==> src/rtl/cla_pipe_adder_if.sv <==
// Handshake and data bundle for the pipelined CLA adder/subtractor.
// The producer drives operands and out_ready; the adder drives in_ready and the result side.
interface cla_pipe_adder_if #(
  parameter int unsigned WIDTH = 32
);
  logic             in_valid;
  logic             in_ready;
  logic [WIDTH-1:0] a;
  logic [WIDTH-1:0] b;
  logic [1:0]       op;
  logic             cin;
  logic             out_valid;
  logic             out_ready;
  logic [WIDTH-1:0] sum;
  logic             cout;
  logic             ovf;
  logic             zero;
  logic             neg;

  modport master (
    output in_valid, a, b, op, cin, out_ready,
    input  in_ready, out_valid, sum, cout, ovf, zero, neg
  );

  modport slave (
    input  in_valid, a, b, op, cin, out_ready,
    output in_ready, out_valid, sum, cout, ovf, zero, neg
  );
endinterface

==> src/rtl/cla_pipe_adder.sv <==
// Pipelined carry-lookahead adder/subtractor: one WIDTH/STAGES chunk per stage,
// operand skew ahead of the active chunk and result deskew behind it.
module cla_pipe_adder #(
  parameter int unsigned WIDTH  = 32,
  parameter int unsigned STAGES = 4
) (
  input logic             clk,
  input logic             rst,
  cla_pipe_adder_if.slave bus
);
  localparam int unsigned CHUNK = WIDTH / STAGES;
  localparam int unsigned NGRP  = (CHUNK + 3) / 4;

  // Bit carries of one chunk: prefix G/P inside each 4-bit group, group G/P between groups.
  function automatic logic [CHUNK:0] cla_carries(input logic [CHUNK-1:0] x,
                                                 input logic [CHUNK-1:0] y,
                                                 input logic             ci);
    logic [CHUNK-1:0] p;
    logic [CHUNK-1:0] g;
    logic [CHUNK:0]   c;
    logic             run_g;
    logic             run_p;
    p    = x ^ y;
    g    = x & y;
    c    = '0;
    c[0] = ci;
    for (int unsigned grp = 0; grp < NGRP; grp++) begin
      run_g = 1'b0;
      run_p = 1'b1;
      for (int unsigned i = 0; i < 4; i++) begin
        if (4 * grp + i < CHUNK) begin
          run_g = g[4*grp+i] | (p[4*grp+i] & run_g);
          run_p = run_p & p[4*grp+i];
          c[4*grp+i+1] = run_g | (run_p & c[4*grp]);
        end
      end
    end
    return c;
  endfunction

  function automatic logic [WIDTH-1:0] place_chunk(input logic [WIDTH-1:0] base,
                                                   input logic [CHUNK-1:0] chunk,
                                                   input int unsigned      idx);
    logic [WIDTH-1:0] r;
    r = base;
    r[idx*CHUNK +: CHUNK] = chunk;
    return r;
  endfunction

  logic              en;
  logic              in_ready;
  logic [WIDTH-1:0]  b_in;
  logic              c_in;

  logic [STAGES-1:0] vld_q;
  logic [STAGES-1:0] c_q;
  logic [WIDTH-1:0]  a_q   [STAGES];
  logic [WIDTH-1:0]  b_q   [STAGES];
  logic [WIDTH-1:0]  s_q   [STAGES];
  logic [WIDTH-1:0]  s_d   [STAGES];
  logic [CHUNK:0]    car   [STAGES];
  logic [CHUNK-1:0]  ssum  [STAGES];

  logic              out_valid_q;
  logic [WIDTH-1:0]  sum_q, sum_d;
  logic              cout_q, cout_d;
  logic              ovf_q, ovf_d;
  logic              zero_q, zero_d;
  logic              neg_q, neg_d;

  assign en       = !out_valid_q || bus.out_ready;
  assign in_ready = en && !rst;

  always_comb begin
    b_in = bus.op[0] ? ~bus.b : bus.b;
    case (bus.op)
      2'b00:   c_in = 1'b0;
      2'b01:   c_in = 1'b1;
      default: c_in = bus.cin;
    endcase
  end

  for (genvar k = 0; k < STAGES; k++) begin : g_stage
    assign car[k]  = cla_carries(a_q[k][k*CHUNK +: CHUNK], b_q[k][k*CHUNK +: CHUNK], c_q[k]);
    assign ssum[k] = a_q[k][k*CHUNK +: CHUNK] ^ b_q[k][k*CHUNK +: CHUNK] ^ car[k][CHUNK-1:0];
    if (k == 0) begin : g_first
      assign s_d[k] = '0;
    end else begin : g_next
      assign s_d[k] = place_chunk(s_q[k-1], ssum[k-1], k - 1);
    end
  end

  // The last stage's carry vector still holds the carry into bit WIDTH-1 for overflow.
  always_comb begin
    sum_d  = place_chunk(s_q[STAGES-1], ssum[STAGES-1], STAGES - 1);
    cout_d = car[STAGES-1][CHUNK];
    ovf_d  = car[STAGES-1][CHUNK] ^ car[STAGES-1][CHUNK-1];
    zero_d = (sum_d == '0);
    neg_d  = sum_d[WIDTH-1];
  end

  always_ff @(posedge clk) begin
    if (rst) begin
      vld_q       <= '0;
      c_q         <= '0;
      for (int unsigned k = 0; k < STAGES; k++) begin
        a_q[k] <= '0;
        b_q[k] <= '0;
        s_q[k] <= '0;
      end
      out_valid_q <= 1'b0;
      sum_q       <= '0;
      cout_q      <= 1'b0;
      ovf_q       <= 1'b0;
      zero_q      <= 1'b0;
      neg_q       <= 1'b0;
    end else if (en) begin
      vld_q[0] <= bus.in_valid && in_ready;
      a_q[0]   <= bus.a;
      b_q[0]   <= b_in;
      c_q[0]   <= c_in;
      s_q[0]   <= s_d[0];
      for (int unsigned k = 1; k < STAGES; k++) begin
        vld_q[k] <= vld_q[k-1];
        a_q[k]   <= a_q[k-1];
        b_q[k]   <= b_q[k-1];
        c_q[k]   <= car[k-1][CHUNK];
        s_q[k]   <= s_d[k];
      end
      out_valid_q <= vld_q[STAGES-1];
      sum_q       <= sum_d;
      cout_q      <= cout_d;
      ovf_q       <= ovf_d;
      zero_q      <= zero_d;
      neg_q       <= neg_d;
    end
  end

  assign bus.in_ready  = in_ready;
  assign bus.out_valid = out_valid_q;
  assign bus.sum       = sum_q;
  assign bus.cout      = cout_q;
  assign bus.ovf       = ovf_q;
  assign bus.zero      = zero_q;
  assign bus.neg       = neg_q;
endmodule

==> src/flat_wrapper.sv <==
// flat-port wrapper written by rule: the top's interface ports become plain ports
module cla_pipe_adder_flat 
#(
  parameter int unsigned WIDTH  = 32,
  parameter int unsigned STAGES = 4
)
  (clk, rst, bus_in_valid, bus_a, bus_b, bus_op, bus_cin, bus_out_ready, bus_in_ready, bus_out_valid, bus_sum, bus_cout, bus_ovf, bus_zero, bus_neg);
  cla_pipe_adder_if #(.WIDTH(WIDTH)) bus_i ();
  input logic clk;
  input logic rst;
  input wire logic [$bits(bus_i.in_valid)-1:0] bus_in_valid;
  input wire logic [$bits(bus_i.a)-1:0] bus_a;
  input wire logic [$bits(bus_i.b)-1:0] bus_b;
  input wire logic [$bits(bus_i.op)-1:0] bus_op;
  input wire logic [$bits(bus_i.cin)-1:0] bus_cin;
  input wire logic [$bits(bus_i.out_ready)-1:0] bus_out_ready;
  output wire logic [$bits(bus_i.in_ready)-1:0] bus_in_ready;
  output wire logic [$bits(bus_i.out_valid)-1:0] bus_out_valid;
  output wire logic [$bits(bus_i.sum)-1:0] bus_sum;
  output wire logic [$bits(bus_i.cout)-1:0] bus_cout;
  output wire logic [$bits(bus_i.ovf)-1:0] bus_ovf;
  output wire logic [$bits(bus_i.zero)-1:0] bus_zero;
  output wire logic [$bits(bus_i.neg)-1:0] bus_neg;
  assign bus_i.in_valid = bus_in_valid;
  assign bus_i.a = bus_a;
  assign bus_i.b = bus_b;
  assign bus_i.op = bus_op;
  assign bus_i.cin = bus_cin;
  assign bus_i.out_ready = bus_out_ready;
  assign bus_in_ready = bus_i.in_ready;
  assign bus_out_valid = bus_i.out_valid;
  assign bus_sum = bus_i.sum;
  assign bus_cout = bus_i.cout;
  assign bus_ovf = bus_i.ovf;
  assign bus_zero = bus_i.zero;
  assign bus_neg = bus_i.neg;
  cla_pipe_adder #(.WIDTH(WIDTH), .STAGES(STAGES)) u_core (.clk(clk), .rst(rst), .bus(bus_i));
endmodule
==> config.mk <==
export PLATFORM = ihp-sg13g2
export DESIGN_NAME = cla_pipe_adder_flat
export DESIGN_NICKNAME = d
export VERILOG_FILES = /design/src/rtl/cla_pipe_adder_if.sv /design/src/rtl/cla_pipe_adder.sv /design/src/flat_wrapper.sv
export SDC_FILE = /design/constraint.sdc
export NUM_CORES = 1
export LEC_CHECK = 0
export BUFFER_PORTS_ARGS = -buffer_cell sg13g2_buf_2
export CAP_MARGIN = 20
export CELL_PAD_IN_SITES_DETAIL_PLACEMENT = 0
export CELL_PAD_IN_SITES_GLOBAL_PLACEMENT = 1
export CORE_MARGIN = 22
export CORE_UTILIZATION = 51
export CTS_CLUSTER_DIAMETER = 30
export DETAILED_ROUTE_END_ITERATION = 7
export GPL_ROUTABILITY_DRIVEN = 0
export PLACE_DENSITY_LB_ADDON = 0.1
export SLEW_MARGIN = 30
export SYNTH_ARGS = -nofsm -noshare
export SYNTH_HDL_FRONTEND = slang
export SYNTH_SLANG_ARGS = --single-unit
==> constraint.sdc <==
create_clock -name clk -period 2.5 [get_ports clk]
set_clock_uncertainty 0.15 [all_clocks]
set_input_delay 0.125 -clock clk [delete_from_list [all_inputs] [get_ports clk]]
set_output_delay 0.125 -clock clk [all_outputs]
set_load 0.02 [all_outputs]
==> metrics.md, run 1 <==
| Metric | Value |
|---|---|
| Synthesis-to-finish area growth | 43.92% |
| Metal4 wire length | 634 um |
| Ys Warns | 1 |
| Initial antenna violation count | 0 |
| Syn Std Cell Area | 20170 um2 |
| Maxcap violations | 0 |
| Cells after synthesis | ~1100 |
| Hold-fix buffers at CTS | 72 |
| Largest net degree at the start of global routing | 17 |
| Syn avg cell area | 17.94 um2 |
| Remaining DRCs | 0 |
| Core area | 39060 um2 |
| Vias | 8581 |
| LEAKAGE | 879.4 nW |
| Die Wd | 242.9 um |
| Synth unique cells | 27 |
| Hold Worst Slack | 0.02918 ns |
| Post-CTS Setup Bufs | 0 |
| Via-to-Cell Ratio | 5.012 |
| Worst endpoint required time | 2.23 ns |
| Min-delay worst type | in -> reg |
| Proportion of layout cells with a drive suffix above 1 | 14.25% |
| Hold Path Origin | bus_out_ready |
| CTS tree | done |
| Gr usage total | around 8.2% |
| Layout Utilization | 74.31% |
| P per Cell Area | around 480 nW/um2 |
| Die Y | 242.9 um |
| Row cnt | 52 |
| Final Cell Area | 29030 um2 |
| Die area | about 59000 um2 |
| Tap cell count | 0 |
| Setup crit start kind | register |
| Starting Density | 51.64% |
| DR WL Metal3 | 14750 um |
| RSZ-0062 raised after global routing | no |
| Critical Path AT | 1.53 ns |
| Synth area leader | dfrbpq_1 |
| Hold Path Cell Cnt | 5 |
| CP startpoint | u_core.bus.out_valid |
| Clock Sinks | 252 |
| Failing checks | fanout limit |
| # fillers | 1633 |
| Antenna Cells | 0 |
| Yosys top cell area share | a little over 60% |
| Vias in the first global route | 8922 |
| Overflow after GRT | 0 |
| Tmin final | 1.801 ns |
| Cts repair resizes | 0 |
| Number of port buffers | between 100 and 150 |
| Routed Antenna Nets | 0 |
| Pins over their fanout limit | 1 |
| Final Max Tran Viols | 0 |
| CTS Root Cell | buf_8 |
| Seq cells post-synth | 252 |
| I/O Pins | approximately 110 |
| Reg2reg start | u_core.a_q[3][24] |
| Worst slew pin tran | 0.4167 ns |
| Synth area leaders | dfrbpq_1, a22oi_1, inv_1, xnor2_1, xor2_1 |
| Total routed wirelength | 35930 um |
| Clk slew on worst S/H paths | 0.02 ns |
| Crit Path Max Fanout | 8 |
| CTS buffer count | about 90 |
| Setup CP Type | reg -> out |
| Clock latency at the later pin of the worst-skew pair | 0.39 ns |
| Setup TNS | 0 ns |
| Placed Area | 23060 um2 |
| Final hold vios | 0 |
| HPWL Detailed | 25580 um |
| H-tree Lvls | 4 |
| TritonRoute pass-1 iters | 6 |
| Peak supply drop | between 9000 and 10000 uV |
| Tcrit/Tclk final | 72.02% |
| Layout net count | 1726 |
| Setup crit end kind | output port |
| Status | finished with violations |
| First-pass GRT wire length | 57450 um |
| WL Metal2 | 20550 um |
| Setup Viol. Count Final | 0 |
| Seq/Total Area, Yosys | roughly 61% |
| Clock buffer depth | 3 |
| Slew HR | 83.38% |
| FMAX | 0.5554 GHz |
| Reg2Reg Depth | 8 |
| DRT iter0 DRCs | 389 |
| Routed wire per std cell | 20.99 um |
[placed cells by master, fill, tap and decap left out, types with 6 or more instances in the layout]
| master | n |
|---|---|
| nand2_1 | 44 |
| nor4_1 | 9 |
| buf_16 | 96 |
| xor2_1 | 44 |
| nand2b_1 | 6 |
| tiehi | 252 |
| a21o_1 | 12 |
| buf_1 | 83 |
| buf_8 | 6 |
| nor2_1 | 32 |
| inv_2 | 20 |
| inv_1 | 271 |
| dlygate4sd3_1 | 72 |
| o21ai_1 | 42 |
| a22oi_1 | 241 |
| a21oi_1 | 20 |
| dfrbpq_1 | 252 |
| and2_1 | 9 |
| buf_2 | 116 |
| xnor2_1 | 48 |
[power by group]
part           total, W  internal [W]  switching [W]
clock network   0.00772       0.00580        0.00192
registers       0.00578       0.00569      0.0000898
logic          0.000475      0.000231       0.000244
total            0.0140        0.0117        0.00225
[cell usage after synthesis]
library cell  count
dfrbpq_1        252
inv_1           248
a22oi_1         241
buf_1            81
xnor2_1          48
nand2_1          44
xor2_1           44
o21ai_1          42
nor2_1           32
a21oi_1          20
a21o_1           12
and2_1            9
nor4_1            9
nand2b_1          6
a221oi_1          5
nand3_1           5
nor3_1            5
or2_1             5
mux2_1            4
nor2b_1           3
a21oi_2           2
and3_1            2
and4_1            1
buf_2             1
nand4_1           1
nor4_2            1
tiehi             1
[cells by family after synthesis]
kind of cell	synth area share, %
and+or+nand+nor	5.067
muxes	0.3600
DFF	61.24
buffers and inverters	9.657
xor gates and xnor gates	6.624
AOI/OAI and AO/OA	17.02
other	0.03600
[registers in the layout (all words and copies together), names as in the netlist]
| name | count |
|---|---|
| u_core.b_q | 80 |
| u_core.bus.out_valid | 1 |
| u_core.c_q | 4 |
| u_core.bus.cout | 1 |
| u_core.bus.zero | 1 |
| u_core.bus.ovf | 1 |
| u_core.s_q | 48 |
| u_core.vld_q | 4 |
| u_core.bus.sum | 32 |
| u_core.a_q | 80 |
[per-stage QoR]
step	total power (W)	setup WS [ns]	instances
2_1_floorplan	0.006068	1.019	1375
3_3_place_gp	0.006200	0.8165	1493
3_5_place_dp	0.006212	0.7615	1493
4_1_cts	0.01403	0.6396	1712
5_1_grt	0.01430	0.5186	1712
6_report	0.01397	0.6995	1712
[per-layer routing]
metal | share of wire (%) | global-route usage (%) | vias to the layer above
Metal4 | 1.8 | 0.007463 | 0
Metal3 | 41 | 12.14 | 98
Metal5 | 0 | 0 | -
Metal2 | 57 | 21.68 | 3651
Metal1 | - | - | 4832
[layout make-up]
class	instances	area [um2]	area share, %
repair buffers	272	2845	9.801
clock buffers	102	4496	15.49
inverters	248	1350	4.651
clock inverters	45	292.1	1.006
flip-flops and latches	252	12350	42.53
multi-input cells	541	5870	20.22
tie cells	252	1829	6.301
[worst max-delay path, cell delays in order (launching register included)]
cell	delay, ns
dfrbpq_1	0.17
nand2b_1	0.06
nand2b_1	0.08
inv_1	0.16
buf_1	0.14
buf_1	0.15
buf_1	0.21
buf_2	0.16
[final timing paths]
path | endpoint | slack, ns
max | bus_in_ready | 0.70
min | u_core.s_q[3][1] | 0.03
max reg2reg | u_core.bus.ovf | 0.71
min reg2reg | u_core.bus.cout | 0.13
Note: power is estimated with default switching activity, not from simulation.
==> inputs of run 2 (changes only) <==
- CORE_UTILIZATION: 51 -> 48
- clock period: 2.5 -> 1.7 ns (I/O delays scaled with it)
==> metrics.md, run 2 (same netlist as run 1, synthesis figures left out) <==
| Metric | Value |
|---|---|
| Sequential power share | 41.1% |
| HPWL Detailed | 25670 um |
| Switch Pwr | ~0.0033 W |
| Overflow after GRT | 0 |
| Via-to-Cell Ratio | 4.981 |
| Share of power burned in the clock network | 55.4% |
| Commonest non-fill, non-tap cells in the layout | inv_1, tiehi, dfrbpq_1, a22oi_1, buf_2 |
| Ordered cell list for the critical path | a21oi_2 > o21ai_1 > a21oi_2 > a221oi_1 > nor3_2 > o21ai_1 > buf_2 > xnor2_1 > a21o_1 |
| Worst slew pin tran | 0.3238 ns |
| Gr usage total | 7.846% |
| Reg2reg start | u_core.b_q[3][24] |
| Worst endpoint required time | approximately 1.8 ns |
| Failing checks | fanout limit |
| Clock buffer depth | 3 |
| Setup crit end kind | register |
| Die Wd | 249.0 um |
| Hold Worst Slack | 0.02986 ns |
| Min-delay worst type | in -> reg |
| Synthesis-to-finish area growth | 45.69% |
| Status | finished with violations |
| Antenna Cells | 0 |
| Remaining DRCs | 0 |
| Most common cell after layout, fill and taps aside | inv_1 |
| DR WL Metal3 | 15210 um |
| Slew HR | 87.09% |
| Peak supply drop | 16760 uV |
| Largest registers | u_core.a_q: 80 flops, u_core.b_q: 80 flops, u_core.s_q: 48 flops |
| Vias in the first global route | 8960 |
| Tap cell count | 0 |
| Largest net degree at the start of global routing | 17 |
| Routed Antenna Nets | 0 |
| Die Y | 249.0 um |
| Final Max Tran Viols | 0 |
| Critical Path AT | 1.73 ns |
| Total power draw | 0.02068 W |
| CP startpoint | u_core.b_q[3][24] |
| Post-Place Worst Slack | 0.04955 ns |
| Kind of cell adding the most delay to the critical path | compound AO/OA/AOI/OAI gates |
| Min setup slack post-route | 0.09662 ns |
| # fillers | between 1500 and 2000 |
| WL Metal2 | 20450 um |
| Tmin final | between 1.5 and 2 ns |
| Hold Path Origin | bus_op[0] |
| Setup Viol. Count Final | 0 |
| LEAKAGE | roughly 1000 nW |
| Tcrit/Tclk final | 94.32% |
| DRT iter0 DRCs | 287 |
| Area of the multi-input gates | 5882 um2 |
| First-pass GRT wire length | between 50000 and 60000 um |
| Setup crit start kind | register |
| Vias | 8642 |
| Pins over their fanout limit | 1 |
| CTS Root Cell | buf_8 |
| Setup CP Type | reg -> reg |
| CTS tree | done |
| H-tree Lvls | 4 |
| Final hold vios | 0 |
| Die area | 61990 um2 |
| I/O Pins | around 110 |
| Row cnt | 54 |
| Setup TNS | 0 ns |
| Layout net count | 1753 |
| Routed wire per std cell | 20.74 um |
| Internal power | 0.01733 W |
| Combinational power share | 3.5% |
| CP peak stage delay | 0.21 ns |
| Starting Density | around half |
| Clk slew on worst S/H paths | 0.02 ns |
| Clock latency at the later pin of the worst-skew pair | a little under 0.4 ns |
| Core area | roughly 42000 um2 |
| FMAX | 0.6237 GHz |
| Number of port buffers | 108 |
| Proportion of layout cells with a drive suffix above 1 | 15.39% |
| Total routed wirelength | 35990 um |
| Sw Ratio | 16.15% |
| TritonRoute pass-1 iters | 4 |
| Crit Path Max Fanout | 5 |
| Non-Filler Instances | 1735 |
| Highest Signal Layer | Metal4 |
| CTS buffer count | 90 |
| Initial antenna violation count | 0 |
| Reg area | approximately 12000 um2 |
| Clock Sinks | 252 |
| Maxcap violations | 0 |
| P per Cell Area | 703.6 nW/um2 |
| Worst path bufs/invs | 1 |
| Metal4 wire length | 330 um |
| Worst path slowest cell | dfrbpq_2 |
| DP Cell Count | 1511 |
run 2: cell count changes in the layout (fill, tap and decap cells not counted), sizes merged:
cell	delta
inv	-4
dlygate4sd3	+3
buf	+24
run 2: metrics by stage:
step / cell area (um2) / utilization [%]
after floorplan: 21990 / -
after global placement: 23290 / 55.79
after detailed placement: 23290 / 55.81
after CTS: 29330 / 70.26
after global routing: 29380 / 70.40
final: 29380 / 70.40
run 2: worst register-to-register path, stage by stage, from the launching register on:
cell	delay, ns
dfrbpq_2	0.21
a21oi_2	0.08
o21ai_1	0.17
a21oi_2	0.13
a221oi_1	0.20
nor3_2	0.09
o21ai_1	0.10
buf_2	0.11
xnor2_1	0.12
a21o_1	0.13
run 2: final cells by class:
type / count / area share, %
tie: 252 / 6.224
clock inverter: 41 / 0.9139
sequential: 252 / 42.03
clock buffer: 104 / 15.46
inverter: 248 / 4.600
multi-input combinational: 541 / 20.02
timing repair buffer: 297 / 10.76
run 2: repair_timing:
| action | CTS | global route |
|---|---|---|
| hold endpoints to repair | 69 | 0 |
| setup buffers | 0 | 5 |
| pin swaps | 0 | 11 |
| setup endpoints to repair | 1 | 9 |
| hold buffers | 75 | 0 |
| gates resized for setup | 2 | 6 |
run 2: worst paths after layout:
check | endpoint | slack [ns] | cells after the start
setup / recovery | u_core.bus.zero | 0.1 | 9
hold / removal | u_core.b_q[0][30] | 0.03 | 5
setup reg to reg | u_core.bus.zero | 0.1 | 9
hold reg to reg | u_core.bus.sum[29] | 0.13 | 2
run 2: routing by layer:
metal / GRT usage, % / vias to the layer above
Metal3: 12.13 / 52
Metal5: 0 / -
Metal2: 20.06 / 3708
Metal1: - / 4882
Metal4: 0.07095 / 0
run 2: power by group through the flow:
stage	logic (W)	clock network, W	registers (W)
6_report	0.000717	0.0115	0.00850
5_1_grt	0.000809	0.0118	0.00853
4_1_cts	0.000708	0.0116	0.00851
3_5_place_dp	0.000591	0	0.00856
3_3_place_gp	0.000584	0	0.00855
2_1_floorplan	0.000414	0	0.00851
